<file path="src/rtl/ebus_io_responder_pkg.sv">
// Shared types and status/CONO/CONI bit positions for the EBUS I/O responder.
// Bit numbers follow the EBUS [0:35] convention: bit 35 is the least significant.
package ebus_io_responder_pkg;

    typedef struct packed {
        logic        driving;
        logic [0:35] data;
    } tEBUSdriver;

    typedef enum logic [2:0] {
        FN_CONO    = 3'd0,
        FN_CONI    = 3'd1,
        FN_DATAO   = 3'd2,
        FN_DATAI   = 3'd3,
        FN_PISERVE = 3'd4
    } tEbusFunc;

    typedef enum logic [1:0] {
        ST_IDLE,
        ST_ACT,
        ST_XFER
    } tRespState;

    localparam int PIA_HI        = 33;
    localparam int PIA_LO        = 35;
    localparam int RXIE_BIT      = 32;
    localparam int TXIE_BIT      = 31;
    localparam int CLR_FLAGS_BIT = 30;
    localparam int CLR_FIFOS_BIT = 29;
    localparam int RXNE_BIT      = 30;
    localparam int TXNF_BIT      = 29;
    localparam int RXOVF_BIT     = 28;
    localparam int TXOVR_BIT     = 27;

    // Functions that put a word back onto the EBUS data lines.
    function automatic logic isReadFunc(input logic [2:0] fn);
        return (fn == FN_CONI) || (fn == FN_DATAI) || (fn == FN_PISERVE);
    endfunction

endpackage

</file>
<file path="src/rtl/ebus_io_responder_if.sv">
// EBUS-side and device-side signals of one I/O responder, grouped for port use.
interface ebus_io_responder_if;
    import ebus_io_responder_pkg::*;

    logic [0:6]  ebus_cs;
    logic [0:2]  ebus_func;
    logic        ebus_demand;
    logic [0:35] ebus_data_in;
    tEBUSdriver  EBUSdriver;
    logic        ebus_xfer;
    logic [0:7]  ebus_pi;
    logic [0:35] dev_tx_data;
    logic        dev_tx_valid;
    logic        dev_tx_ready;
    logic [0:35] dev_rx_data;
    logic        dev_rx_valid;
    logic        dev_rx_ready;

    modport slave (
        input  ebus_cs, ebus_func, ebus_demand, ebus_data_in,
               dev_tx_ready, dev_rx_data, dev_rx_valid,
        output EBUSdriver, ebus_xfer, ebus_pi,
               dev_tx_data, dev_tx_valid, dev_rx_ready
    );

    modport master (
        output ebus_cs, ebus_func, ebus_demand, ebus_data_in,
               dev_tx_ready, dev_rx_data, dev_rx_valid,
        input  EBUSdriver, ebus_xfer, ebus_pi,
               dev_tx_data, dev_tx_valid, dev_rx_ready
    );

endinterface

</file>
<file path="src/rtl/ebus_io_responder_fifo.sv">
// Power-of-two word FIFO used for both the TX and RX paths of the responder.
// A pop in the same cycle frees a slot, so push-while-full is accepted then.
module ebus_word_fifo #(
    parameter int DEPTH = 4
) (
    input  logic        clk,
    input  logic        reset_l,
    input  logic        i_push,
    input  logic [0:35] i_push_data,
    input  logic        i_pop,
    input  logic        i_flush,
    output logic        o_full,
    output logic        o_empty,
    output logic [0:35] o_head
);

    localparam int AW = $clog2(DEPTH);
    localparam logic [AW:0] FULL_COUNT = DEPTH[AW:0];

    logic [0:35]   r_mem [DEPTH];
    logic [AW-1:0] r_wr_ptr;
    logic [AW-1:0] r_rd_ptr;
    logic [AW:0]   r_count;
    logic          w_do_push;
    logic          w_do_pop;

    assign o_empty   = (r_count == '0);
    assign o_full    = (r_count == FULL_COUNT);
    assign w_do_pop  = i_pop && !o_empty;
    assign w_do_push = i_push && (!o_full || w_do_pop);
    assign o_head    = o_empty ? '0 : r_mem[r_rd_ptr];

    always_ff @(posedge clk) begin
        if (w_do_push && !i_flush)
            r_mem[r_wr_ptr] <= i_push_data;
    end

    // Flush wins over any concurrent push or pop; that word is simply lost.
    always_ff @(posedge clk) begin
        if (!reset_l || i_flush) begin
            r_wr_ptr <= '0;
            r_rd_ptr <= '0;
            r_count  <= '0;
        end else begin
            if (w_do_push)
                r_wr_ptr <= r_wr_ptr + 1'b1;
            if (w_do_pop)
                r_rd_ptr <= r_rd_ptr + 1'b1;
            case ({w_do_push, w_do_pop})
                2'b10:   r_count <= r_count + 1'b1;
                2'b01:   r_count <= r_count - 1'b1;
                default: r_count <= r_count;
            endcase
        end
    end

endmodule

</file>
<file path="src/rtl/ebus_io_responder.sv">
// Device end of the EBUS CONO/CONI/DATAO/DATAI/PI-serve handshake with a
// status register, TX/RX word FIFOs and a PI request on the assigned channel.
module ebus_io_responder
    import ebus_io_responder_pkg::*;
#(
    parameter logic [0:6]  DEVICE_CS  = 7'o20,
    parameter logic [0:35] VECTOR     = 36'o0,
    parameter int          FIFO_DEPTH = 4
) (
    input logic                clk,
    input logic                reset_l,
    ebus_io_responder_if.slave bus
);

    tRespState   r_state;
    logic [2:0]  r_func;
    logic [0:35] r_rdata;
    logic [0:35] r_drv_data;
    logic        r_drv;
    logic        r_xfer;

    logic [2:0]  r_pia;
    logic        r_rxie;
    logic        r_txie;
    logic        r_rxovf;
    logic        r_txovr;

    logic        w_act, w_cono, w_datao, w_datai, w_flush;
    logic        w_tx_full, w_tx_empty, w_rx_full, w_rx_empty;
    logic        w_tx_pop, w_rx_pop;
    logic [0:35] w_tx_head, w_rx_head;
    logic [0:35] w_coni, w_read_word;
    logic [0:7]  w_pi;

    assign w_act    = (r_state == ST_ACT);
    assign w_cono   = w_act && (r_func == FN_CONO);
    assign w_datao  = w_act && (r_func == FN_DATAO);
    assign w_datai  = w_act && (r_func == FN_DATAI);
    assign w_flush  = w_cono && bus.ebus_data_in[CLR_FIFOS_BIT];
    assign w_tx_pop = bus.dev_tx_ready && !w_tx_empty;
    assign w_rx_pop = w_datai && !w_rx_empty;

    ebus_word_fifo #(.DEPTH(FIFO_DEPTH)) u_tx_fifo (
        .clk         (clk),
        .reset_l     (reset_l),
        .i_push      (w_datao),
        .i_push_data (bus.ebus_data_in),
        .i_pop       (w_tx_pop),
        .i_flush     (w_flush),
        .o_full      (w_tx_full),
        .o_empty     (w_tx_empty),
        .o_head      (w_tx_head)
    );

    ebus_word_fifo #(.DEPTH(FIFO_DEPTH)) u_rx_fifo (
        .clk         (clk),
        .reset_l     (reset_l),
        .i_push      (bus.dev_rx_valid),
        .i_push_data (bus.dev_rx_data),
        .i_pop       (w_rx_pop),
        .i_flush     (w_flush),
        .o_full      (w_rx_full),
        .o_empty     (w_rx_empty),
        .o_head      (w_rx_head)
    );

    always_comb begin
        w_coni                   = '0;
        w_coni[PIA_HI:PIA_LO]    = r_pia;
        w_coni[RXIE_BIT]         = r_rxie;
        w_coni[TXIE_BIT]         = r_txie;
        w_coni[RXNE_BIT]         = !w_rx_empty;
        w_coni[TXNF_BIT]         = !w_tx_full;
        w_coni[RXOVF_BIT]        = r_rxovf;
        w_coni[TXOVR_BIT]        = r_txovr;
    end

    always_comb begin
        w_read_word = '0;
        case (r_func)
            FN_CONI:    w_read_word = w_coni;
            FN_DATAI:   w_read_word = w_rx_head;
            FN_PISERVE: w_read_word = VECTOR;
            default:    w_read_word = '0;
        endcase
    end

    always_comb begin
        w_pi = '0;
        if ((r_pia != 3'd0) && ((r_rxie && !w_rx_empty) || (r_txie && w_tx_empty)))
            w_pi[r_pia] = 1'b1;
    end

    // Overflow flags are set after the CONO clear so a same-cycle overflow is kept.
    always_ff @(posedge clk) begin
        if (!reset_l) begin
            r_pia   <= '0;
            r_rxie  <= 1'b0;
            r_txie  <= 1'b0;
            r_rxovf <= 1'b0;
            r_txovr <= 1'b0;
        end else begin
            if (w_cono) begin
                r_pia  <= bus.ebus_data_in[PIA_HI:PIA_LO];
                r_rxie <= bus.ebus_data_in[RXIE_BIT];
                r_txie <= bus.ebus_data_in[TXIE_BIT];
                if (bus.ebus_data_in[CLR_FLAGS_BIT]) begin
                    r_rxovf <= 1'b0;
                    r_txovr <= 1'b0;
                end
            end
            if (w_datao && w_tx_full && !w_tx_pop)
                r_txovr <= 1'b1;
            if (bus.dev_rx_valid && w_rx_full && !w_rx_pop && !w_flush)
                r_rxovf <= 1'b1;
        end
    end

    // Bus outputs are registered from the state, so they trail it by one cycle.
    always_ff @(posedge clk) begin
        if (!reset_l) begin
            r_state    <= ST_IDLE;
            r_func     <= '0;
            r_rdata    <= '0;
            r_xfer     <= 1'b0;
            r_drv      <= 1'b0;
            r_drv_data <= '0;
        end else begin
            r_xfer     <= (r_state == ST_XFER);
            r_drv      <= (r_state == ST_XFER) && isReadFunc(r_func);
            r_drv_data <= ((r_state == ST_XFER) && isReadFunc(r_func)) ? r_rdata : '0;
            case (r_state)
                ST_IDLE: begin
                    if (bus.ebus_demand && (bus.ebus_cs == DEVICE_CS)) begin
                        r_state <= ST_ACT;
                        r_func  <= bus.ebus_func;
                    end
                end
                ST_ACT: begin
                    r_rdata <= w_read_word;
                    r_state <= bus.ebus_demand ? ST_XFER : ST_IDLE;
                end
                ST_XFER: begin
                    if (!bus.ebus_demand)
                        r_state <= ST_IDLE;
                end
                default: r_state <= ST_IDLE;
            endcase
        end
    end

    assign bus.ebus_xfer    = r_xfer;
    assign bus.EBUSdriver   = '{driving: r_drv, data: r_drv_data};
    assign bus.ebus_pi      = w_pi;
    assign bus.dev_tx_data  = w_tx_head;
    assign bus.dev_tx_valid = !w_tx_empty;
    assign bus.dev_rx_ready = 1'b1;

endmodule

</file>
<file path="src/flat_wrapper.sv">
// flat-port wrapper written by rule: the top's interface ports become plain ports
module ebus_io_responder_flat import ebus_io_responder_pkg::*;
#(
    parameter logic [0:6]  DEVICE_CS  = 7'o20,
    parameter logic [0:35] VECTOR     = 36'o0,
    parameter int          FIFO_DEPTH = 4
)
  (clk, reset_l, bus_ebus_cs, bus_ebus_func, bus_ebus_demand, bus_ebus_data_in, bus_dev_tx_ready, bus_dev_rx_data, bus_dev_rx_valid, bus_EBUSdriver, bus_ebus_xfer, bus_ebus_pi, bus_dev_tx_data, bus_dev_tx_valid, bus_dev_rx_ready);
  ebus_io_responder_if bus_i ();
  input logic clk;
  input logic reset_l;
  input wire logic [$bits(bus_i.ebus_cs)-1:0] bus_ebus_cs;
  input wire logic [$bits(bus_i.ebus_func)-1:0] bus_ebus_func;
  input wire logic [$bits(bus_i.ebus_demand)-1:0] bus_ebus_demand;
  input wire logic [$bits(bus_i.ebus_data_in)-1:0] bus_ebus_data_in;
  input wire logic [$bits(bus_i.dev_tx_ready)-1:0] bus_dev_tx_ready;
  input wire logic [$bits(bus_i.dev_rx_data)-1:0] bus_dev_rx_data;
  input wire logic [$bits(bus_i.dev_rx_valid)-1:0] bus_dev_rx_valid;
  output wire logic [$bits(bus_i.EBUSdriver)-1:0] bus_EBUSdriver;
  output wire logic [$bits(bus_i.ebus_xfer)-1:0] bus_ebus_xfer;
  output wire logic [$bits(bus_i.ebus_pi)-1:0] bus_ebus_pi;
  output wire logic [$bits(bus_i.dev_tx_data)-1:0] bus_dev_tx_data;
  output wire logic [$bits(bus_i.dev_tx_valid)-1:0] bus_dev_tx_valid;
  output wire logic [$bits(bus_i.dev_rx_ready)-1:0] bus_dev_rx_ready;
  assign bus_i.ebus_cs = bus_ebus_cs;
  assign bus_i.ebus_func = bus_ebus_func;
  assign bus_i.ebus_demand = bus_ebus_demand;
  assign bus_i.ebus_data_in = bus_ebus_data_in;
  assign bus_i.dev_tx_ready = bus_dev_tx_ready;
  assign bus_i.dev_rx_data = bus_dev_rx_data;
  assign bus_i.dev_rx_valid = bus_dev_rx_valid;
  assign bus_EBUSdriver = bus_i.EBUSdriver;
  assign bus_ebus_xfer = bus_i.ebus_xfer;
  assign bus_ebus_pi = bus_i.ebus_pi;
  assign bus_dev_tx_data = bus_i.dev_tx_data;
  assign bus_dev_tx_valid = bus_i.dev_tx_valid;
  assign bus_dev_rx_ready = bus_i.dev_rx_ready;
  ebus_io_responder #(.DEVICE_CS(DEVICE_CS), .VECTOR(VECTOR), .FIFO_DEPTH(FIFO_DEPTH)) u_core (.clk(clk), .reset_l(reset_l), .bus(bus_i));
endmodule
</file>
<file path="config.mk">
export PLATFORM = asap7
export DESIGN_NAME = ebus_io_responder_flat
export DESIGN_NICKNAME = d
export VERILOG_FILES = /design/src/rtl/ebus_io_responder_pkg.sv /design/src/rtl/ebus_io_responder_if.sv /design/src/rtl/ebus_io_responder_fifo.sv /design/src/rtl/ebus_io_responder.sv /design/src/flat_wrapper.sv
export SDC_FILE = /design/constraint.sdc
export NUM_CORES = 1
export LEC_CHECK = 0
export BUFFER_PORTS_ARGS = -buffer_cell BUFx2_ASAP7_75t_R
export CAP_MARGIN = 10
export CORE_UTILIZATION = 45
export CORNER = WC
export CTS_CLUSTER_DIAMETER = 20
export CTS_CLUSTER_SIZE = 8
export DETAILED_ROUTE_END_ITERATION = 10
export PLACE_DENSITY = 0.67
export SLEW_MARGIN = 0
export SYNTH_ARGS = -nofsm -noshare
export SYNTH_HDL_FRONTEND = slang
export SYNTH_SLANG_ARGS = --single-unit
export TNS_END_PERCENT = 5
</file>
<file path="constraint.sdc">
# times in ps, capacitances in fF
create_clock -name clk -period 565 [get_ports clk]
set_clock_uncertainty 20 [all_clocks]
set_input_delay 113 -clock clk [delete_from_list [all_inputs] [get_ports clk]]
set_output_delay 113 -clock clk [all_outputs]
set_load 5 [all_outputs]
</file>
==> impl_metrics.json, run 1 <==
{
  "outcome": "complete, but fails checks",
  "failing_checks": "negative setup slack",
  "cells_along_the_critical_path": "BUFx6f > BUFx16f > NAND2x1 > OA211x2 > OA21x2 > BUFx6f",
  "portion_of_the_clock_cycle_consumed_by_the_worst_path_in_the_final_layout": 1.09,
  "post_route_cells_drive_above_1_share": 0.398,
  "synth.avg_cell_area_um2": 0.127,
  "grt.total_usage": 0.0981,
  "route.final.wire_length_um": 5480,
  "htree_levels": 2,
  "grt_setup_unrepaired": "yes",
  "vdd_ir_drop_max_mv": 2.53,
  "finish.net_count": 2283,
  "worst_path_max_delay_cell": "DFFHQNx3",
  "root_buffer": "BUFx8",
  "wl_m3_um": 2670,
  "floorplan.die_area_um2": 665,
  "detailroute.via_count": 17600,
  "total_standard_cell_area_after_synthesis_um2": 255,
  "die-height_um": 25.8,
  "setup_viol": 43,
  "critical_setup_path_class": "flip-flop to output port",
  "timing.critical_path.mode_cell": "BUFx6f",
  "grt_start_max_net_pins": 65,
  "synth_net_count": 2086,
  "layout_min_cycle_time_ps": 614,
  "pre_cts_ws_ps": 42.7,
  "tightestPinTransition_ps": 195,
  "place_hpwl_um": 3380,
  "routed_wire_length_per_instance_um": 2.29,
  "clk_latency_ps": 146,
  "tightest_slew_margin_relative_to_the_limit": 0.392,
  "fp.dieW_um": 25.8,
  "routedLengthm2_um": 2160,
  "ys_top_cells_by_area": "DFFHQNx1 (45%), OA211x2 (7.4%), NAND2x1 (5.9%)",
  "timing_hold_violations_final": 0,
  "ys_warn_count": 1,
  "synth-seq-area-share": 0.449,
  "area_delta_synth_final_pct": 15.3,
  "synth_area_leader_cell": "DFFHQNx1",
  "worst_path_dominant_cell_family": "flip-flops",
  "numCtsBuffers": 54,
  "min_path_type": "input port to flip-flop",
  "post-route-worst-setup-slack_ps": -48.8,
  "pwr_density_cell_mw_per_mm2": 7380,
  "floorplan.io_pins": 171,
  "core_region_area_um2": 557,
  "cellLeakagePower_nw": 4070,
  "cts_tree": "done",
  "clkSlewWorstSetupHoldPaths_ps": 16,
  "yosysMostFrequentCell": "DFFHQNx1",
  "critical_path_data_arrival_time_ps": 481,
  "netlist_top_cells_count": "DFFHQNx1 (392), INVx1 (252), NAND2x1 (173)",
  "hold_start": "bus_dev_rx_data[8]",
  "max_cap_violations": 0,
  "overflow": 0,
  "synth_top_area_share": 0.449,
  "synth-async-reset-ratio": 0,
  "floorplan.initialDensity": 0.457,
  "fmax_mhz": 1630,
  "cp-end-kind": "output port",
  "worstPathBufferInverterCount": 3,
  "first_pass_iters": 4,
  "slowest_delay_ps": 116,
  "synthCells": 1999,
  "antennaDiodeCount": 0,
  "worst-endpoint-required_ps": 432,
  "finalPower_mw": 2.17,
  "grt_pass1_wl_um": 8520,
  "postSynthRegisterBits": 392,
  "gp_routability_congestion": 0.552,
  "route.m4.wl_um": 489,
  "report.final.slew_viol_count": 0,
  "worstReg2RegStart": "u_core.u_rx_fifo.r_count[0]",
  "first_global_vias": 16400,
  "detailedRoute.firstIterationViolations": 354,
  "critical_path.max_fanout": 20,
  "synth.distinct_cells": 34,
  "worstSetupStartpointType": "flip-flop",
  "placement_rows": 87,
  "numClockSinks": 392,
  "route.antenna.remaining_nets": 0,
  "io_buffers": 168,
  "route.detailed.drc": 0,
  "detail_route.vias_per_cell": 7.36,
  "ys_dominant_reg_cell": "DFFHQNx1",
  "clock_path_buffers": 3
}
[through the flow]
stage	TNS, ps	instance area, um^2	instances	utilization	hold slack (ps)
final	-1679	294	2395	0.527	9.43
after global routing	-2442	294	2395	0.527	1.08
after CTS	-1898	293	2393	0.526	0.286
after detailed placement	0	264	2237	0.474	63.5
after global placement	0	264	2237	0.474	64.4
after floorplan	0	255	1999	-	58.1
[metal layers]
layer / share of wire / track usage
M7: 0 / 0
M6: 0 / 0
M5: 0.028 / 0.0227
M4: 0.089 / 0.0232
M3: 0.49 / 0.201
M2: 0.39 / 0.230
[cell type report]
cell class / instances / area (um^2)
fillers: 2796 / 263
multi-input cells: 1190 / 116
flip-flops and latches: 392 / 114
repair buffers: 303 / 28.0
clock buffers: 79 / 18.7
inverters: 253 / 11.1
well taps: 174 / 5.07
clock inverters: 2 / 0.583
tie cells: 2 / 0.0875
[worst min-delay path, stage by stage]
cell    delay, ps
BUFx2          28
AND3x1         23
AO21x2         29
[flip-flops by register name, indices dropped and copies added, names as in the netlist, 3 cells and up, named ones only]
signal                    cells
u_core.r_func                 3
u_core.u_rx_fifo.r_count      3
u_core.r_drv_data            36
u_core.r_rdata               36
u_core.u_tx_fifo.r_mem      144
u_core.r_pia                  3
u_core.u_rx_fifo.r_mem      144
u_core.u_tx_fifo.r_count      3
[power breakdown]
group	internal (mW)	switching [mW]	total [mW]
registers	0.792	0.0394	0.832
clock network	0.536	0.279	0.815
logic	0.282	0.234	0.518
[path summary, 6_finish.rpt]
path | depth (start not counted) | end | slack [ps]
hold reg to reg | 1 | u_core.r_drv_data[2] | 52
setup reg to reg | 7 | u_core.u_rx_fifo.r_mem[2][32] | 27
setup / recovery | 6 | bus_dev_tx_data[1] | -49
hold / removal | 3 | u_core.u_rx_fifo.r_mem[1][8] | 9
[placed cells by master, fill, tap and decap left out, drive strengths merged, types with 8 or more instances in the layout]
cell	n
AOI211	8
BUF	382
OR2	14
AOI21	33
DFFHQN	392
AND2	77
NOR2	131
AND3	144
OA21	117
AO21	271
OR4	13
INV	254
OR3	10
AND4	9
OA211	161
NAND2	176
OAI21	15
[timing repair]
| action | in CTS | in global routing |
|---|---|---|
| gates cloned | 3 | 0 |
| hold buffers | 68 | 2 |
| endpoints found under the setup margin | 44 | 44 |
| resized for setup | 156 | 8 |
| setup buffers | 5 | 0 |
| pin swaps | 39 | 7 |
| hold endpoints to repair | 133 | 2 |
[cell families (layout without fill, tap and decap cells)]
logic type / Yosys count / in the layout / synth area share
AO/OA/AOI/OAI: 607 / 607 / 0.249
AND/OR/NAND/NOR: 579 / 579 / 0.202
buffers and inverters: 415 / 637 / 0.0973
flip-flops: 392 / 392 / 0.449
XOR/XNOR: 4 / 4 / 0.00252
other: 2 / 2 / 0.000344
(Power assumes the default switching activity.)
==> run 2: changes to the inputs <==
BUFFER_PORTS_ARGS = not set   (was -buffer_cell BUFx2_ASAP7_75t_R)
CTS_CLUSTER_SIZE = 16   (was 8)
DONT_BUFFER_PORTS = 1   (was not set)
PLACE_DENSITY = 0.64   (was 0.67)
clock period = 630 ps   (was 565 ps; I/O delays follow)
==> impl_metrics.json, run 2 (synthesis gave the netlist of run 1 again) <==
{
  "wl_m3_um": 2580,
  "pwr_density_cell_mw_per_mm2": 5790,
  "finalPower_mw": 1.58,
  "first_global_vias": 15400,
  "mostFrequentLayoutCell": "DFFHQNx1",
  "p_switching_mw": 0.431,
  "numPlacedInstances": 2052,
  "post_route_cells_drive_above_1_share": 0.356,
  "portion_of_the_clock_cycle_consumed_by_the_worst_path_in_the_final_layout": 0.998,
  "fillCellCount": 2767,
  "route.detailed.drc": 0,
  "routed_wire_length_per_instance_um": 2.36,
  "cp-end-kind": "output port",
  "detailroute.via_count": 16900,
  "top_signal_layer_used": "M5",
  "route.antenna.remaining_nets": 0,
  "cellLeakagePower_nw": 3490,
  "antennaDiodeCount": 0,
  "clk_latency_ps": 142,
  "area_delta_synth_final_pct": 6.81,
  "power.share.sequential": 0.472,
  "power_report.internal_total_mw": 1.14,
  "grt_setup_unrepaired": "yes",
  "floorplan.initialDensity": 0.457,
  "critical_path_data_arrival_time_ps": 482,
  "floorplan.io_pins": 171,
  "switching_fraction_of_total_power": 0.274,
  "grt_start_max_net_pins": 63,
  "worstSetupStartpointType": "flip-flop",
  "die-height_um": 25.8,
  "combinational_cell_fraction_of_total_power": 0.242,
  "fmax_mhz": 1590,
  "max_cap_violations": 0,
  "layout_min_cycle_time_ps": 628,
  "root_buffer": "BUFx8",
  "grt.total_usage": 0.0935,
  "grt_pass1_wl_um": 8150,
  "routedLengthm2_um": 2110,
  "outcome": "completed",
  "place_hpwl_um": 3330,
  "gp_routability_congestion": 0.551,
  "final_cells": 2249,
  "pre_cts_ws_ps": 86.1,
  "clock_path_buffers": 3,
  "overflow": 0,
  "numClockSinks": 392,
  "route.final.wire_length_um": 5300,
  "hold_ws_ps": 6.91,
  "dpl_cell_area_um2": 250,
  "clkSlewWorstSetupHoldPaths_ps": 22,
  "detailedRoute.firstIterationViolations": 341,
  "numCtsBuffers": 28,
  "critical_path.max_fanout": 44,
  "tightest_slew_margin_relative_to_the_limit": 0.253,
  "first_pass_iters": 4,
  "tightestPinTransition_ps": 239,
  "route.m4.wl_um": 464,
  "report.final.slew_viol_count": 0,
  "setup_viol": 0,
  "core_region_area_um2": 557,
  "post-route-worst-setup-slack_ps": 1.55,
  "critical_setup_path_class": "flip-flop to output port",
  "detail_route.vias_per_cell": 7.50,
  "postLayoutCoreUtil": 0.488,
  "timing.setup.tns_ps": 0,
  "floorplan.die_area_um2": 665,
  "reg_top3": "u_core.u_rx_fifo.r_mem x144, u_core.u_tx_fifo.r_mem x144",
  "cts_tree": "done",
  "placement_rows": 87,
  "post-route-cell-area_um2": 272,
  "finish.net_count": 2153,
  "commonest_non_fill_non_tap_cells_in_the_layout": "DFFHQNx1 (387), INVx1 (250), BUFx2 (182)",
  "vdd_ir_drop_max_mv": 1.93,
  "power.clock.fraction": 0.285,
  "worst-endpoint-required_ps": 484,
  "fp.dieW_um": 25.8,
  "min_path_type": "input port to flip-flop",
  "htree_levels": 1,
  "timing_hold_violations_final": 0,
  "io_buffers": 0
}
[run 2: cell count changes in the layout (fill, tap and decap cells not counted), moves of 2 or more]
cell and delta:
BUFx2 -63, BUFx6f -44, BUFx16f -27, BUFx5 -7, BUFx12f -3, BUFx8 -2, NAND2x1 +2, NAND2x2 -2
[run 2: worst max-delay path, cell delays in order (launching register included)]
cell	delay (ps)
DFFHQNx3	136
BUFx10	71
NAND2x1	27
OA211x2	42
OA21x2	52
[run 2: layer usage]
layer / GRT usage / vias to the layer above
M1: - / 6706
M2: 0.217 / 9236
M3: 0.194 / 789
M4: 0.0248 / 144
M5: 0.0186 / 0
M6: 0 / 0
M7: 0 / -
[run 2: area by class of cell]
type	instances	area, um^2	area share
Tap cell	174	5.07	0.0187
Multi-Input combinational cell	1190	116	0.425
Tie cell	2	0.0875	0.000322
Inverter	253	11.1	0.0409
Sequential cell	392	114	0.421
Clock inverter	1	0.321	0.00118
Clock buffer	38	9.52	0.0350
Timing Repair Buffer	199	15.8	0.0580
[run 2: final timing paths]
| kind | start | end | slack, ps | cells after the start |
|---|---|---|---|---|
| max | flip-flop | bus_dev_tx_data[0] | 2 | 4 |
| min | bus_dev_rx_data[30] | u_core.u_rx_fifo.r_mem[0][30] | 7 | 2 |
| max reg2reg | u_core.r_func[1] | u_core.u_tx_fifo.r_mem[0][11] | 37 | 7 |
| min reg2reg | u_core.r_rdata[31] | u_core.r_drv_data[31] | 51 | 1 |
[run 2: power by group through the flow]
stage                     Sequential [mW]  Combinational (mW)  Clock [mW]
after floorplan                     0.757               0.335           0
after global placement              0.761               0.354           0
after detailed placement            0.762               0.357           0
after CTS                           0.744               0.380       0.456
after global routing                0.747               0.399       0.473
final                               0.744               0.382       0.449
[run 2: timing repair]
action	4_1_cts	5_1_grt
setup endpoints to repair	41	41
hold buffers	136	19
resized for setup	11	8
setup buffers	1	2
endpoints found under the hold margin	329	30
==> run 3: changes to the inputs <==
ABC_CLOCK_PERIOD_IN_PS = 630   (was not set)
BUFFER_PORTS_ARGS = -buffer_cell BUFx2_ASAP7_75t_R   (was not set)
DONT_BUFFER_PORTS = not set   (was 1)
PLACE_DENSITY = 0.67   (was 0.64)
SETUP_SLACK_MARGIN = 50.0   (was not set)
==> impl_metrics.json, run 3 (synthesis gave the netlist of run 1 again) <==
{
  "fmax_mhz": 1610,
  "area_delta_synth_final_pct": 11.4,
  "antennaDiodeCount": 0,
  "min_path_type": "input port to flip-flop",
  "fp.dieW_um": 25.8,
  "detailroute.via_count": 17200,
  "worst_r2r_endpoint": "u_core.u_rx_fifo.r_mem[0][23]",
  "grt_pass1_wl_um": 8200,
  "route.antenna.remaining_nets": 0,
  "root_buffer": "BUFx8",
  "clock_path_buffers": 3,
  "place_hpwl_um": 3430,
  "reg_top3": "u_core.u_rx_fifo.r_mem x144, u_core.u_tx_fifo.r_mem x144",
  "routed_wire_length_per_instance_um": 2.28,
  "worst_path_max_delay_cell": "DFFHQNx3",
  "cts_tree": "done",
  "outcome": "completed",
  "hold_start": "bus_dev_rx_data[9]",
  "pwr_density_cell_mw_per_mm2": 5890,
  "finalPower_mw": 1.67,
  "wl_m3_um": 2600,
  "timing.critical_path.mode_cell": "BUFx6f",
  "floorplan.io_pins": 171,
  "fillCellCount": 2857,
  "mostFrequentLayoutCell": "DFFHQNx1",
  "numCtsBuffers": 28,
  "max_cap_violations": 0,
  "route.m4.wl_um": 443,
  "grt.total_usage": 0.0940,
  "placement_rows": 87,
  "cellLeakagePower_nw": 3870,
  "cells_along_the_critical_path": "BUFx6f > BUFx12f > OA211x2 > OA21x2 > BUFx6f",
  "grt_start_max_net_pins": 63,
  "core_region_area_um2": 557,
  "layout_min_cycle_time_ps": 621,
  "overflow": 0,
  "post-route-cell-area_um2": 284,
  "worst-endpoint-required_ps": 484,
  "cp-end-kind": "output port",
  "io_buffers": 168,
  "routedLengthm2_um": 2180,
  "portion_of_the_clock_cycle_consumed_by_the_worst_path_in_the_final_layout": 0.985,
  "r2r.worst_path.cells": 6,
  "timing_hold_violations_final": 0,
  "tightest_slew_margin_relative_to_the_limit": 0.354,
  "route.detailed.drc": 0,
  "worst_hold_path.endpoint": "u_core.u_rx_fifo.r_mem[0][9]",
  "worstSetupStartpointType": "flip-flop",
  "tightestPinTransition_ps": 207,
  "worstReg2RegStart": "u_core.u_rx_fifo.r_count[1]",
  "first_pass_iters": 4,
  "clk_latency_ps": 142,
  "first_global_vias": 15500,
  "timing.setup.tns_ps": 0,
  "commonest_non_fill_non_tap_cells_in_the_layout": "DFFHQNx1 (388), INVx1 (250), BUFx2 (231)",
  "critical_path_data_arrival_time_ps": 475,
  "hold_ws_ps": 5.94,
  "htree_levels": 1,
  "floorplan.initialDensity": 0.457,
  "critical_path.max_fanout": 19,
  "setup_viol": 0,
  "critical_setup_path_class": "flip-flop to output port",
  "dpl_cell_area_um2": 263,
  "floorplan.die_area_um2": 665,
  "post_route_cells_drive_above_1_share": 0.385,
  "gp_routability_congestion": 0.562,
  "detail_route.vias_per_cell": 7.32,
  "whs_path_depth": 2,
  "numClockSinks": 392,
  "slowest_delay_ps": 119,
  "route.final.wire_length_um": 5360,
  "die-height_um": 25.8,
  "clkSlewWorstSetupHoldPaths_ps": 23,
  "detailedRoute.firstIterationViolations": 360,
  "grt_setup_unrepaired": "yes",
  "report.final.slew_viol_count": 0,
  "vdd_ir_drop_max_mv": 2.15,
  "finish.net_count": 2241,
  "timing.reg2reg.setup_slack_ps": 66
}
## run 3: layer usage
metal  track usage  vias up  part of all wire
M1               -     6895                 -
M2           0.223     9367              0.41
M3           0.193      806              0.48
M4          0.0226      138             0.083
M5          0.0170        0             0.026
M6               0        0                 0
M7               0        -                 0
## run 3: power by group
| part | switching, mW | internal (mW) |
|---|---|---|
| logic | 0.207 | 0.251 |
| clock network | 0.206 | 0.261 |
| registers | 0.0347 | 0.706 |
| total | 0.448 | 1.22 |
## run 3: area by class of cell
class	count	area (um^2)	share of cell area
multi-input cells	1190	116	0.408
flip-flops and latches	392	114	0.403
repair buffers	287	26.6	0.0938
inverters	253	11.1	0.0392
clock buffers	50	10.4	0.0367
well taps	174	5.07	0.0179
clock inverters	1	0.321	0.00113
tie cells	2	0.0875	0.000308
## run 3: critical path: cells and delay by family (launching register included)
family          cells  cell delay (ps)
compound gates      2               94
buf+inv             3              115
flops               1              119
## run 3: repair_timing
item / 4_1_cts / 5_1_grt
setup endpoints to repair: 44 / 59
hold endpoints to repair: 63 / 36
hold buffers: 35 / 15
cloned: 3 / 0
pin swaps: 0 / 14
setup buffers: 8 / 0
gates resized for setup: 76 / 96
## run 3: worst max path at each step
stage / start / endpoint / slack [ps] / cells past startpoint
after global placement: bus_ebus_data_in[6] / u_core.u_rx_fifo.r_mem[1][14] / 80 / 8
after global routing: flip-flop / bus_dev_tx_data[2] / -11 / 6
after CTS: flip-flop / bus_dev_tx_data[2] / 5 / 5
after floorplan: u_core.u_tx_fifo.r_count[0] / bus_dev_tx_data[26] / 148 / 5
after detailed placement: bus_ebus_data_in[6] / u_core.u_rx_fifo.r_mem[1][15] / 74 / 8
final: flip-flop / bus_dev_tx_data[2] / 9 / 5
## run 3: stage by stage
stage	setup WS, ps	instances	util
floorplan	148	1999	-
global placement	79.5	2237	0.473
detailed placement	74.4	2237	0.473
CTS	4.90	2334	0.503
global route	-11.4	2349	0.509
finish	9.26	2349	0.509
